--- src/rtl/usb_rx_pkg.sv ---
// Shared line-state encoding, receiver FSM states and framing thresholds for
// the full-speed USB receive front end.
package usb_rx_pkg;

    localparam logic [1:0] LS_SE0 = 2'd0;
    localparam logic [1:0] LS_J   = 2'd1;
    localparam logic [1:0] LS_K   = 2'd2;
    localparam logic [1:0] LS_SE1 = 2'd3;

    localparam logic [2:0] SYNC_MIN_ZEROS = 3'd5;
    localparam logic [2:0] STUFF_LIMIT    = 3'd6;
    localparam logic [2:0] ZERO_SAT       = 3'd7;

    // Four clocks per bit; phase 2 is the middle of the bit cell.
    localparam logic [1:0] SAMPLE_PHASE = 2'd2;

    typedef enum logic [1:0] {
        ST_IDLE,
        ST_SYNC,
        ST_DATA,
        ST_EOP
    } rx_state_t;

    function automatic logic is_jk(input logic [1:0] ls);
        return (ls == LS_J) || (ls == LS_K);
    endfunction

endpackage

--- src/rtl/usb_rx_sync.sv ---
// Two-flop synchroniser on D+/D- followed by the line-state register.
// Every stage resets to J so no transition is seen coming out of reset.
module usb_rx_sync
    import usb_rx_pkg::*;
(
    input  logic       clk,
    input  logic       reset_n,
    input  logic       usb_p_rx,
    input  logic       usb_n_rx,
    output logic [1:0] line_state,
    output logic       line_change
);

    // Bit 1 carries D-, bit 0 carries D+, which gives the line-state encoding directly.
    logic [1:0] meta_reg;
    logic [1:0] sync_reg;

    always_ff @(posedge clk) begin
        if (!reset_n) begin
            meta_reg   <= LS_J;
            sync_reg   <= LS_J;
            line_state <= LS_J;
        end else begin
            meta_reg   <= {usb_n_rx, usb_p_rx};
            sync_reg   <= meta_reg;
            line_state <= sync_reg;
        end
    end

    // High in the cycle whose edge will load a new value into line_state.
    assign line_change = (sync_reg != line_state);

endmodule

--- src/rtl/usb_rx_cdr.sv ---
// Full-speed USB receive front end: DPLL bit recovery, NRZI decode, SYNC and
// EOP framing, bit unstuffing, with registered strobes to the packet decoder.
module usb_rx_cdr
    import usb_rx_pkg::*;
(
    input  logic       clk,
    input  logic       reset_n,
    input  logic       usb_p_rx,
    input  logic       usb_n_rx,
    output logic [1:0] line_state,
    output logic       rx_bit_valid,
    output logic       rx_bit,
    output logic       pkt_start,
    output logic       pkt_end,
    output logic       rx_err
);

    logic       line_change;
    logic [1:0] phase_reg;
    logic       sample;
    logic       jk;
    logic       nrzi_bit;

    rx_state_t  state_reg, state_next;
    logic [2:0] zero_cnt_reg, zero_cnt_next;
    logic [2:0] ones_cnt_reg, ones_cnt_next;
    logic [1:0] prev_ls_reg, prev_ls_next;

    logic start_next, bit_valid_next, bit_next, end_next, err_next;
    logic start_reg, bit_valid_reg, bit_reg, end_reg, err_reg;

    usb_rx_sync u_sync (
        .clk         (clk),
        .reset_n     (reset_n),
        .usb_p_rx    (usb_p_rx),
        .usb_n_rx    (usb_n_rx),
        .line_state  (line_state),
        .line_change (line_change)
    );

    // Phase realigns on the same edge that loads a new line state, so the
    // strobe lands two clocks after every transition.
    always_ff @(posedge clk) begin
        if (!reset_n) begin
            phase_reg <= 2'd0;
        end else if (line_change) begin
            phase_reg <= 2'd0;
        end else begin
            phase_reg <= phase_reg + 2'd1;
        end
    end

    assign sample   = (phase_reg == SAMPLE_PHASE);
    assign jk       = is_jk(line_state);
    assign nrzi_bit = (line_state == prev_ls_reg);

    always_ff @(posedge clk) begin
        if (!reset_n) begin
            state_reg     <= ST_IDLE;
            zero_cnt_reg  <= 3'd0;
            ones_cnt_reg  <= 3'd0;
            prev_ls_reg   <= LS_J;
            start_reg     <= 1'b0;
            bit_valid_reg <= 1'b0;
            bit_reg       <= 1'b0;
            end_reg       <= 1'b0;
            err_reg       <= 1'b0;
        end else begin
            state_reg     <= state_next;
            zero_cnt_reg  <= zero_cnt_next;
            ones_cnt_reg  <= ones_cnt_next;
            prev_ls_reg   <= prev_ls_next;
            start_reg     <= start_next;
            bit_valid_reg <= bit_valid_next;
            bit_reg       <= bit_next;
            end_reg       <= end_next;
            err_reg       <= err_next;
        end
    end

    always_comb begin
        state_next    = state_reg;
        zero_cnt_next = zero_cnt_reg;
        ones_cnt_next = ones_cnt_reg;
        prev_ls_next  = prev_ls_reg;
        if (sample) begin
            if (jk) begin
                prev_ls_next = line_state;
            end
            unique case (state_reg)
                ST_IDLE: begin
                    if (line_state == LS_K) begin
                        state_next    = ST_SYNC;
                        zero_cnt_next = 3'd1;
                    end
                end
                ST_SYNC: begin
                    if (!jk) begin
                        state_next = ST_IDLE;
                    end else if (!nrzi_bit) begin
                        zero_cnt_next = (zero_cnt_reg == ZERO_SAT) ? ZERO_SAT
                                                                   : zero_cnt_reg + 3'd1;
                    end else if (zero_cnt_reg >= SYNC_MIN_ZEROS) begin
                        state_next    = ST_DATA;
                        ones_cnt_next = 3'd0;
                    end else begin
                        state_next = ST_IDLE;
                    end
                end
                ST_DATA: begin
                    if (line_state == LS_SE1) begin
                        state_next = ST_IDLE;
                    end else if (line_state == LS_SE0) begin
                        state_next = ST_EOP;
                    end else if (ones_cnt_reg == STUFF_LIMIT) begin
                        if (nrzi_bit) begin
                            state_next = ST_IDLE;
                        end else begin
                            ones_cnt_next = 3'd0;
                        end
                    end else begin
                        ones_cnt_next = nrzi_bit ? ones_cnt_reg + 3'd1 : 3'd0;
                    end
                end
                ST_EOP: begin
                    if (line_state != LS_SE0) begin
                        state_next = ST_IDLE;
                    end
                end
            endcase
            // Decoding of the next packet always starts from an idle J reference.
            if (state_next == ST_IDLE) begin
                prev_ls_next = LS_J;
            end
        end
    end

    always_comb begin
        start_next     = 1'b0;
        bit_valid_next = 1'b0;
        bit_next       = 1'b0;
        end_next       = 1'b0;
        err_next       = 1'b0;
        if (sample) begin
            unique case (state_reg)
                ST_IDLE: begin
                end
                ST_SYNC: begin
                    if (line_state == LS_SE1) begin
                        err_next = 1'b1;
                    end else if (jk && nrzi_bit && (zero_cnt_reg >= SYNC_MIN_ZEROS)) begin
                        start_next = 1'b1;
                    end
                end
                ST_DATA: begin
                    if (line_state == LS_SE1) begin
                        err_next = 1'b1;
                    end else if (jk) begin
                        if (ones_cnt_reg == STUFF_LIMIT) begin
                            err_next = nrzi_bit;
                        end else begin
                            bit_valid_next = 1'b1;
                            bit_next       = nrzi_bit;
                        end
                    end
                end
                ST_EOP: begin
                    if (line_state == LS_J) begin
                        end_next = 1'b1;
                    end else if (line_state != LS_SE0) begin
                        err_next = 1'b1;
                    end
                end
            endcase
        end
    end

    assign pkt_start    = start_reg;
    assign rx_bit_valid = bit_valid_reg;
    assign rx_bit       = bit_reg;
    assign pkt_end      = end_reg;
    assign rx_err       = err_reg;

endmodule

--- config.mk ---
export PLATFORM = asap7
export DESIGN_NAME = usb_rx_cdr
export DESIGN_NICKNAME = d
export VERILOG_FILES = /design/src/rtl/usb_rx_pkg.sv /design/src/rtl/usb_rx_sync.sv /design/src/rtl/usb_rx_cdr.sv
export SDC_FILE = /design/constraint.sdc
export NUM_CORES = 1
export LEC_CHECK = 0
export BUFFER_PORTS_ARGS = -buffer_cell BUFx2_ASAP7_75t_R
export CAP_MARGIN = 20
export CORE_ASPECT_RATIO = 0.7
export CORE_MARGIN = 2
export CORE_UTILIZATION = 45
export CORNER = BC
export CTS_CLUSTER_SIZE = 10
export DETAILED_ROUTE_END_ITERATION = 8
export HOLD_SLACK_MARGIN = 5.0
export SLEW_MARGIN = 20
export SYNTH_ARGS = -nofsm -noshare
export SYNTH_HDL_FRONTEND = slang
export SYNTH_SLANG_ARGS = --single-unit
--- constraint.sdc ---
# times in ps, capacitances in fF
create_clock -name clk -period 210 [get_ports clk]
set_input_delay 31.5 -clock clk [delete_from_list [all_inputs] [get_ports clk]]
set_output_delay 31.5 -clock clk [all_outputs]
set_load 3 [all_outputs]
* Word level (Yosys, flattened, before mapping) *
Index checks and enable logic that the tools add are counted.

storage, ports and cells
  register bits = 23
  latch bits = 0
  memory bits (writable) = 0
  bits in read-only memories = 0
  bits of input ports = 4
  output and inout port bits = 7
  logic and storage cells = 97
  memories kept = 0

cells by class
  $add $sub $neg = 3
  multiply operators = 0
  div/mod/pow operators = 0
  magnitude comparators = 1
  eq/ne operators = 19
  shift-type cells = 0
  muxes and demuxes = 37
  bitwise gates (word level) = 5
  reductions and logical operators = 19

operator list
  operator                                                               number
  3-bit 2-to-1 mux                                                       12
  2-bit 2-to-1 mux                                                       12
  2-bit inequality test, second input constant                           7
  3-bit one-hot mux with 2 select lines                                  2
  2-bit equality test, second input constant                             5
  1-bit 2-to-1 mux                                                       9
  2-bit one-hot mux with 4 select lines                                  1
  8-bit AND reduction                                                    1
  2-bit nonzero test                                                     4
  3-bit by 1-bit adder with 3-bit output, second input constant          2
  3-bit equality test, second input constant                             2
  2-bit zero test                                                        3
  6-bit OR reduction                                                     1
  1-bit inverter                                                         5
  5-bit AND reduction                                                    1
  5-bit OR reduction                                                     1
  2-bit by 1-bit equality test with 1-bit output, second input constant  2
  2-bit AND reduction                                                    2
  4-bit OR reduction                                                     1
  3-bit greater-or-equal comparator, second input constant               1
  3-bit inequality test, second input constant                           1
  1-bit one-hot mux with 3 select lines                                  1
  3-bit AND reduction                                                    1
  2-bit by 1-bit adder with 2-bit output, second input constant          1
  other kinds (5)                                                        6

* Longest topological paths before layout *
Gate-level depths: netlist of the first run.

  depth after elaboration = 10
  depth in mapped cells = 6
  depth with buffers taken out = 5

* Cells and area by module *
From an unflattened synthesis of the first run, not the netlist that was laid out.

unflattened totals
  cells, all modules = 145
  area, all modules = 18.560 um^2

by module, submodules not included
  module       instances  cells each  area each (um^2)  seq. area each (um^2)
  usb_rx_cdr   1          125         15.571            4.957
  usb_rx_sync  1          20          2.989             1.750

* Worst setup path after synthesis of the first run *
No wires, ideal clock.

  path kind = register to register
  from = reg state_reg[1]
  to = reg ones_cnt_reg[1]
  library setup time = 10.1 ps
  data arrival time = 181.8 ps
  required time = 199.9 ps
  slack = 18.1 ps
  stages on the path, launching flop included = 6
  buffers on the path = 0
  clock period less this slack = 191.9 ps
  cell sequence = DFFHQNx1 INVx2 OR4x1 AO32x2 OR3x1 AO33x2

between the ends
  longest elaborated chain between the ends = 3
  elaborated cells on any way between the ends = 11
  those cells by class = eq/ne: 8; mux: 1; reduce/logical: 2

ends and longest elaborated chain
  what                                                                                          line              RTL
  start, declared                                                                               usb_rx_cdr.sv:24  rx_state_t state_reg, state_next;
  start signal, assigned                                                                        usb_rx_cdr.sv:69  state_reg <= state_next;
  2-bit equality test / 2-bit by 1-bit equality test with 1-bit output (equally long branches)  usb_rx_cdr.sv:90  unique case (state_reg)
  3-bit inequality test (no line), or another cell as far along                                 n/a
  8-bit AND reduction (no line)                                                                 n/a
  end signal, assigned                                                                          usb_rx_cdr.sv:71  ones_cnt_reg <= ones_cnt_next;
  end, declared                                                                                 usb_rx_cdr.sv:26  logic [2:0] ones_cnt_reg, ones_cnt_next;

Several ways; a longest one is shown, not always the timed one.
A chain may end at the register's enable or synchronous reset.

* Worst setup path after layout of the first run *
  from = reg u_sync.line_state[0]
  to = reg err_reg (netlist: rx_err)

between the ends
  longest elaborated chain between the ends = 5
  elaborated cells on any way between the ends = 13
  those cells by class = eq/ne: 4; mux: 7; reduce/logical: 2

ends and longest elaborated chain
  what                                                         line                                 RTL
  start, declared                                              usb_rx_sync.sv:10                    output logic [1:0] line_state,
  start signal, assigned                                       usb_rx_sync.sv:26                    line_state <= sync_reg;
  2-bit equality test, or another cell as far along            usb_rx_cdr.sv:55                     assign nrzi_bit = (line_state == prev_ls_reg);
  1-bit 2-to-1 mux / 1-bit logical OR (equally long branches)  usb_rx_cdr.sv:159, usb_rx_pkg.sv:25
  1-bit 2-to-1 mux                                             usb_rx_cdr.sv:158                    end else if (jk) begin
  1-bit 2-to-1 mux                                             usb_rx_cdr.sv:156                    if (line_state == LS_SE1) begin
  1-bit one-hot mux with 3 select lines *                      usb_rx_cdr.sv:145                    unique case (state_reg)
  end signal, assigned                                         usb_rx_cdr.sv:77                     err_reg <= err_next;
  end, declared                                                usb_rx_cdr.sv:30                     logic start_reg, bit_valid_reg, bit_reg, end_reg, err_reg;

Mark *: on every way between the ends. The rest lies on a longest branch, timed or not.

==> results.md, run 1 <==
* YS warnings at 1
* Die area at ~110 um2
* DP Worst Slack at about 12 ps
* Io pins at 11
* Asr flop ratio synth at 0%
* Area of the core at 38.5 um2
* Most frequent cell on the critical path: AO21x1
* Fin crit period at approximately 200 ps
* Count of input and output buffers at 10
* Final Max Slew Viols at 0
* HP Class: input pin to flop
* Total grt overflow at 0
* Crit-path max cell delay at approximately 57 ps
* Worst-path cell chain: XNOR2x1, AND4x1, AO21x1, AO21x1, AND5x1
* Initial Util at between 40% and 50%
* Yosys reg bits at 23
* Max_cap viols at 0
* CP Capture Type: flop
* Max rail drop VDD at a little under 0.004 V
* H-Tree Depth at 1
* CTS tree: built
* Worst-Skew Late Latency at approximately 36 ps
* Number of buffers created by CTS at 3
* Area Overhead vs Synth at 13.4%
* Post-route setup slack at 11.9 ps
* CP top delay family: simple AND/OR/NAND/NOR gates
* Die height at between 9 and 10 um
* Final hold vios at 0
* CP bufs+invs at 0
* Via Count at between 1000 and 1500
* Slew margin rel. at a little over four fifths
* Critical Path End: rx_err
* Final hold slack at roughly 6.3 ps
* DRC Markers at 0
* Pin count of the biggest net entering global routing at 18
* Netlist Area Pre-Place at ~18 um2
* # clock sinks at 23
* Critical Path RT at about 240 ps
* Num rows at 19
* Avg WL per Cell at 1.72 um
* Startpoint types: flop
* Clock skew at between 3 and 4 ps
* Slowest CP cell: DFFHQNx1
* Ranking of synthesized cells by area: DFFHQNx1 (37%), AND3x1 (5.8%), AND2x2 (5.3%)
* DRT iter0 DRCs at 18
* Gate count of the mapped netlist at approximately 140
* CP Depth at 5
* CTS Root Cell: BUFx2
* Pwr Density at around 14000 nW/um2
* Hpwl dp at around 260 um
* Run status: finished, final reports clean
* Post-Syn Nets at roughly 150
* Drt total wl at 341 um
* Crit. Startpoint: u_sync.line_state[0]
* Most instantiated cells after synthesis: DFFHQNx1 (23), INVx1 (19), AND3x1 (12)
* CTS Buffer Depth at 2
* First-pass GRT wire length at 554 um
* Slew @ Worst Pin at slightly above 50 ps
* Mean number of vias per cell at 6.54
* Vias in the first global route at between 1000 and 1500
* Setup TNS at 0 ps
* Critical R2R Launch: u_sync.line_state[0]
* Cells on worst reg2reg path at 5
* Ratio of final minimum period to clock period at a little over nine tenths
* Final Util at a little over half
* ANT nets after route at 0
* CP Max Fanout at 6
* Share of the synthesized area in the top cell type at between 30% and 40%
* Arrival time at the worst endpoint at ~230 ps
* Count leader, synth: DFFHQNx1
* R2R Setup Slk at roughly 12 ps
* Total GRT Usage at under 10%
* Syn avg cell area at around 0.13 um2
* Sequential fraction of the synthesis area at between 30% and 40%
* Clk slew on worst S/H paths at ~29 ps
* Final setup viols at 0
* RSZ-0062 raised after global routing: false
* Post-synth cell types at 36
* Final #Nets at approximately 170
* WS Path Type: flop to flop
* P_leak at approximately 0.014 uW
* Chip Width at roughly 12 um
* Synth area leader: DFFHQNx1
* R2r endpoint: rx_err
* Ys flop type: DFFHQNx1
* GPL Wtd Cong at about 0.56
* Pre-antenna DRT Iters at 2
* # diodes at 0
* Share of post-route cells with drive strength above 1 at 35.0%
* FMAX at slightly above 5 GHz
layout make-up:
| cell class | instances | area (um2) |
|---|---|---|
| Clock buffer | 4 | 0.292 |
| Fill cell | 207 | 17.9 |
| Inverter | 20 | 0.889 |
| Multi-Input combinational cell | 93 | 10.0 |
| Sequential cell | 23 | 6.71 |
| Tap cell | 38 | 1.11 |
| Timing Repair Buffer | 20 | 1.59 |
what timing repair did:
| item | CTS | global route |
|---|---|---|
| hold endpoints to repair | 1 | 0 |
| resized for setup | 0 | 0 |
| hold buffers | 1 | 0 |
| setup buffers | 0 | 0 |
layer usage:
metal | vias to the layer above | track usage [%] | wire (um)
M1 | 529 | - | -
M2 | 691 | 9.29 | 150
M3 | 71 | 6.94 | 154
M4 | 3 | 1.98 | 34
M5 | 0 | 0.571 | 2
M6 | 0 | 0 | 0
M7 | - | 0 | 0
worst register-to-register path: cells and delay by family (launching register included):
family / cells / stage delay [ps]
XOR/XNOR: 1 / 33
AO/OA/AOI/OAI: 2 / 32
AND/OR/NAND/NOR: 2 / 67
flip-flops: 1 / 57
cell families after synthesis:
kind of cell	after synthesis	share of synthesized area [%]
compound gates	29	19.6
xor+xnor	5	4.57
buf+inv	25	7.93
flops	23	36.9
simple gates	59	31.0
per-stage QoR:
step	total power (uW)	cells	area, um2
after floorplan	221	141	18.2
after global routing	306	198	20.6
after detailed placement	228	193	20.3
final	299	198	20.6
after global placement	228	193	20.3
after CTS	300	198	20.6
cells in the final DEF (no fill, tap or decap), types with 2 or more instances in the layout:
master / synthesis / final
AND2x2: 11 / 11
AND3x1: 12 / 12
AND4x1: 4 / 4
AND5x1: 3 / 3
AO21x1: 7 / 7
AOI211x1: 2 / 2
BUFx2: 2 / 15
BUFx3: 0 / 9
DFFHQNx1: 23 / 23
INVx1: 19 / 19
NAND2x1: 7 / 7
NOR2x1: 7 / 7
NOR3x1: 2 / 2
OA211x2: 7 / 7
OA21x2: 3 / 3
OR2x2: 3 / 3
OR3x1: 5 / 5
OR4x1: 2 / 2
XNOR2x2: 3 / 3
worst min-delay path by stage:
| stage | start | to | cells past startpoint | slack (ps) |
|---|---|---|---|---|
| after floorplan | u_sync.meta_reg[0] | u_sync.sync_reg[0] | 1 | 30 |
| after global placement | u_sync.meta_reg[0] | u_sync.sync_reg[0] | 1 | 31 |
| after detailed placement | u_sync.meta_reg[0] | u_sync.sync_reg[0] | 1 | 31 |
| after CTS | usb_p_rx | u_sync.meta_reg[0] | 2 | 6 |
| after global routing | usb_p_rx | u_sync.meta_reg[0] | 2 | 5 |
| final | usb_p_rx | u_sync.meta_reg[0] | 2 | 6 |
report_power, final:
group	total (uW)	internal [uW]	switching (uW)
combinational	48.3	22.4	26.0
clock	77.1	25.6	51.5
sequential	174	169	4.33
total	299	217	81.8
Note: power is estimated with default switching activity, not from simulation.
==> inputs of run 2 (changes only) <==
--- a/config.mk
+++ b/config.mk
@@ -7,7 +7,6 @@
 export LEC_CHECK = 0
 export BUFFER_PORTS_ARGS = -buffer_cell BUFx2_ASAP7_75t_R
 export CAP_MARGIN = 20
-export CORE_ASPECT_RATIO = 0.7
 export CORE_MARGIN = 2
 export CORE_UTILIZATION = 45
 export CORNER = BC
==> constraint.sdc (replaced) <==
# times in ps, capacitances in fF
create_clock -name clk -period 250 [get_ports clk]
set_input_delay 37.5 -clock clk [delete_from_list [all_inputs] [get_ports clk]]
set_output_delay 37.5 -clock clk [all_outputs]
set_load 3 [all_outputs]
==> run 2 against run 1 <==
  * Critical endpoint is now ones_cnt_reg[2]
  * Final area down 1.3%
  * Via count is 3.8% lower
  * First-iteration DRC count rose by 110%
  * Cell count down 0.51%
  * Die area decreased by 0.76%
==> results.md, run 2 (synthesis gave the netlist of run 1 again) <==
* Run status: finished, final reports clean
* Max_cap viols at 0
* Number of buffers created by CTS at 3
* DRC Markers at 0
* Worst-Skew Late Latency at between 30 and 40 ps
* Hpwl dp at around 250 um
* Final Max Slew Viols at 0
* Avg WL per Cell at about 1.6 um
* Max rail drop VDD at between 0.002 and 0.003 V
* Final Util at approximately 55%
* Slew @ Worst Pin at 60.0 ps
* Chip Width at between 10 and 15 um
* Area Overhead vs Synth at 11.9%
* H-Tree Depth at 1
* Initial Util at just under 50%
* First-pass GRT wire length at between 500 and 600 um
* Most common cell after layout, fill and taps aside: DFFHQNx1
* HP Class: input pin to flop
* Clk slew on worst S/H paths at 31 ps
* Post-CTS Setup Bufs at 0
* Mean number of vias per cell at 6.32
* Setup TNS at 0 ps
* Arrival time at the worst endpoint at ~230 ps
* Die height at 10.4 um
* Most frequent cells in the layout: DFFHQNx1 (23), INVx1 (19), BUFx2 (13), AND3x1 (12), AND2x2 (11)
* DP Worst Slack at 40.5 ps
* WS Path Type: flop to flop
* Total GRT Usage at 3.72%
* Ratio of final minimum period to clock period at between 80 and 90%
* Drt total wl at approximately 320 um
* Critical Path RT at 274 ps
* FMAX at between 4 and 5 GHz
* Post-CTS Hold Fix Bufs at 0
* ANT nets after route at 0
* Slew margin rel. at about four fifths
* CP Max Fanout at 8
* Count of input and output buffers at 10
* # diodes at 0
* RSZ-0062 raised after global routing: false
* Total grt overflow at 0
* Post-route setup slack at around 40 ps
* CTS Buffer Depth at 2
* Startpoint types: flop
* # clock sinks at 23
* Clock skew at around 3.6 ps
* CP Capture Type: flop
* P_leak at 0.0130 uW
* Vias in the first global route at 1116
* GPL Wtd Cong at approximately 0.51
* Post-CTS sizing at 0
* Die area at 107 um2
* Final hold vios at 0
* CTS tree: built
* Fin crit period at between 200 and 250 ps
* CTS Root Cell: BUFx2
* Final setup viols at 0
* Num rows at 22
* Share of post-route cells with drive strength above 1 at ~32%
* Area of the core at about 37 um2
* Pin count of the biggest net entering global routing at 19
* Pwr Density at 13400 nW/um2
* Pre-antenna DRT Iters at 3
* Io pins at 11
* DRT iter0 DRCs at 38
* Final #Nets at between 150 and 200
* Via Count at 1245
run 2: cell types whose count changed in the layout (fill, tap and decap cells not counted), sizes merged:
cell / before / now
BUF: 24 / 17
run 2: stage by stage:
step / instances / total power, uW / instance area, um2 / hold WS [ps]
floorplan: 141 / 185 / 18.2 / 30.4
global placement: 193 / 189 / 19.9 / 30.5
detailed placement: 193 / 189 / 19.9 / 30.9
CTS: 197 / 274 / 20.4 / 8.28
global route: 197 / 281 / 20.4 / 5.88
finish: 197 / 273 / 20.4 / 8.89
run 2: final timing paths:
kind / startpoint / endpoint / slack, ps / cells after the start
max: u_sync.line_state[1] / ones_cnt_reg[2] / 40 / 5
max reg2reg: u_sync.line_state[1] / ones_cnt_reg[2] / 40 / 5
min reg2reg: u_sync.meta_reg[0] / u_sync.sync_reg[0] / 32 / 1
min: usb_n_rx / u_sync.meta_reg[1] / 9 / 2
run 2: layer usage:
metal | global-route usage (%) | part of all wire (%) | wire length (um) | vias up
M7 | 0 | 0 | 0 | -
M6 | 0 | 0 | 0 | 0
M5 | 0.910 | 0.93 | 3 | 0
M4 | 1.48 | 6.9 | 22 | 6
M3 | 6.78 | 46 | 147 | 61
M2 | 8.92 | 46 | 147 | 662
M1 | - | - | - | 516
run 2: layout make-up:
| class | count | area, um2 |
|---|---|---|
| inverter | 20 | 0.889 |
| timing repair buffer | 13 | 0.991 |
| fill | 200 | 16.8 |
| clock buffer | 4 | 0.452 |
| sequential | 23 | 6.71 |
| multi-input combinational | 93 | 10.0 |
| tap | 44 | 1.28 |
run 2: critical path, cell delays in order (launching register included):
cell and delay (ps):
DFFHQNx1 65, XNOR2x2 39, AND2x4 19, AO32x2 31, OR4x1 30, AOI221x1 11
run 2: report_power, final:
| group | total [uW] | internal (uW) | leakage (uW) | switching (uW) |
|---|---|---|---|---|
| logic | 37.9 | 17.0 | 0.00900 | 20.8 |
| clock network | 88.4 | 43.6 | 0.000359 | 44.8 |
| registers | 146 | 142 | 0.00364 | 4.15 |
==> inputs of run 3 (changes only) <==
==> constraint.sdc (replaced) <==
# times in ps, capacitances in fF
create_clock -name clk -period 200 [get_ports clk]
set_input_delay 30 -clock clk [delete_from_list [all_inputs] [get_ports clk]]
set_output_delay 30 -clock clk [all_outputs]
set_load 3 [all_outputs]
==> run 3 against run 2 <==
  * Fmax rose by 8.3%
  * Cell count rose by 4.6%
  * Register-to-register slack got worse by 34 ps
  * Combinational power rose by 39%
==> results.md, run 3 (synthesis gave the netlist of run 1 again) <==
* Clk slew on worst S/H paths at between 30 and 40 ps
* Fillers at around 170
* Die height at ~10 um
* M3 wire len at 151 um
* Final Max Slew Viols at 0
* GPL Wtd Cong at ~0.5
* Post-CTS Setup Bufs at 0
* P_leak at about 0.014 uW
* Max_cap viols at 0
* Via Count at between 1000 and 1500
* Pre-antenna DRT Iters at 3
* Share of post-route cells with drive strength above 1 at between 30% and 40%
* Critical Path RT at roughly 220 ps
* CP Capture Type: flop
* Io pins at 11
* Most frequent cells in the layout: DFFHQNx1 (23), INVx1 (19), BUFx2 (15), AND3x1 (12), AND2x2 (11)
* Ratio of final minimum period to clock period at between 90% and 100%
* Chip Width at 10.4 um
* Most common cell after layout, fill and taps aside: DFFHQNx1
* Startpoint types: flop
* Setup TNS at 0 ps
* DRC Markers at 0
* Count of input and output buffers at 10
* Drt total wl at roughly 330 um
* Area of the core at 37.2 um2
* Final hold vios at 0
* Area Overhead vs Synth at 17.1%
* Mean number of vias per cell at ~6.5
* Num rows at 22
* H-Tree Depth at 1
* DRT M2 WL at 135 um
* CP bufs+invs at 1
* Pwr Density at between 15000 and 20000 nW/um2
* RSZ-0062 raised after global routing: false
* Vias in the first global route at about 1200
* Avg WL per Cell at 1.59 um
* Number of buffers created by CTS at 3
* Run status: finished, final reports clean
* # diodes at 0
* Worst-path cell chain: BUFx6f, AND2x2, OR3x1, AO32x2, OR4x1, AOI221x1
* Fin crit period at ~190 ps
* WS Path Type: flop to flop
* Crit-path max cell delay at a little over 50 ps
* Slew @ Worst Pin at ~50 ps
* Dpl cell area at 20.7 um2
* Total grt overflow at 0
* FMAX at 5.16 GHz
* Pin count of the biggest net entering global routing at 18
* Hpwl dp at 252 um
* Total GRT Usage at between 3 and 4%
* Arrival time at the worst endpoint at 217 ps
* CTS Root Cell: BUFx2
* CP Max Fanout at 6
* DRT iter0 DRCs at 18
* Clock skew at 5.78 ps
* Initial Util at about half
* DR WL M4 at ~36 um
* R2R Setup Slk at 6 ps
* CP top delay family: simple AND/OR/NAND/NOR gates
* Final setup viols at 0
* Final #Nets at roughly 170
* CTS tree: built
* Max rail drop VDD at between 0.005 and 0.006 V
* Slew margin rel. at a little over four fifths
* # clock sinks at 23
* Slowest CP cell: DFFHQNx1
* CTS Buffer Depth at 2
* HP Class: input pin to flop
* Final Cell Area at 21.3 um2
* First-pass GRT wire length at roughly 550 um
* Die area at 107 um2
* ANT nets after route at 0
* Worst-Skew Late Latency at just under 40 ps
-- run 3: changes by cell type in the layout (fill, tap and decap cells not counted) --
cell,change
BUFx6f,+3
AO221x2,+1
BUFx2,+2
BUFx3,+4
AO221x1,-1
-- run 3: power by group --
group | switching (uW) | total (uW) | leakage, uW | internal (uW)
Sequential | 4.05 | 182 | 0.00364 | 178
Clock | 55.9 | 110 | 0.000359 | 54.4
Combinational | 28.0 | 52.7 | 0.0103 | 24.7
Total | 87.9 | 345 | 0.0143 | 257
-- run 3: worst paths after layout --
kind,from,end,cells past startpoint
max,u_sync.line_state[0],ones_cnt_reg[2],6
min,usb_n_rx,u_sync.meta_reg[1],3
max reg2reg,u_sync.line_state[0],ones_cnt_reg[2],6
min reg2reg,u_sync.meta_reg[0],u_sync.sync_reg[0],1
-- run 3: worst min-delay path, cell delays in order --
cell    delay [ps]
BUFx2           11
BUFx2           12
AND2x2          12
-- run 3: cell type report --
cell class              count  area, um2  area share (%)
clock buffers               4      0.452            2.12
inverters                  20      0.889            4.17
multi-input cells          93       10.1            47.2
flip-flops and latches     23       6.71            31.5
well taps                  44       1.28            6.02
repair buffers             22       1.92            9.03
-- run 3: routing by layer --
metal  global-route usage (%)  part of all wire [%]  vias to the layer above
M5                       1.02                   1.2                        0
M2                       8.35                    41                      715
M6                          0                     0                        0
M1                          -                     -                      534
M7                          0                     0                        -
M4                       1.66                    11                        8
M3                       7.40                    46                       88
-- run 3: repair_timing --
item,in CTS,in global routing
hold buffers,2,0
resized for setup,0,1
hold endpoints to repair,2,0
setup endpoints to repair,0,2
-- run 3: metrics by stage --
step	cells	hold slack [ps]	total power, uW	setup WS, ps	utilization, %
after floorplan	141	30.4	232	8.09	-
after global placement	200	30.8	240	6.65	55.6
after detailed placement	200	31.4	240	4.00	55.6
after CTS	206	12.8	346	5.92	57.2
after global routing	206	12.3	353	2.10	57.3
final	206	13.1	345	6.25	57.3
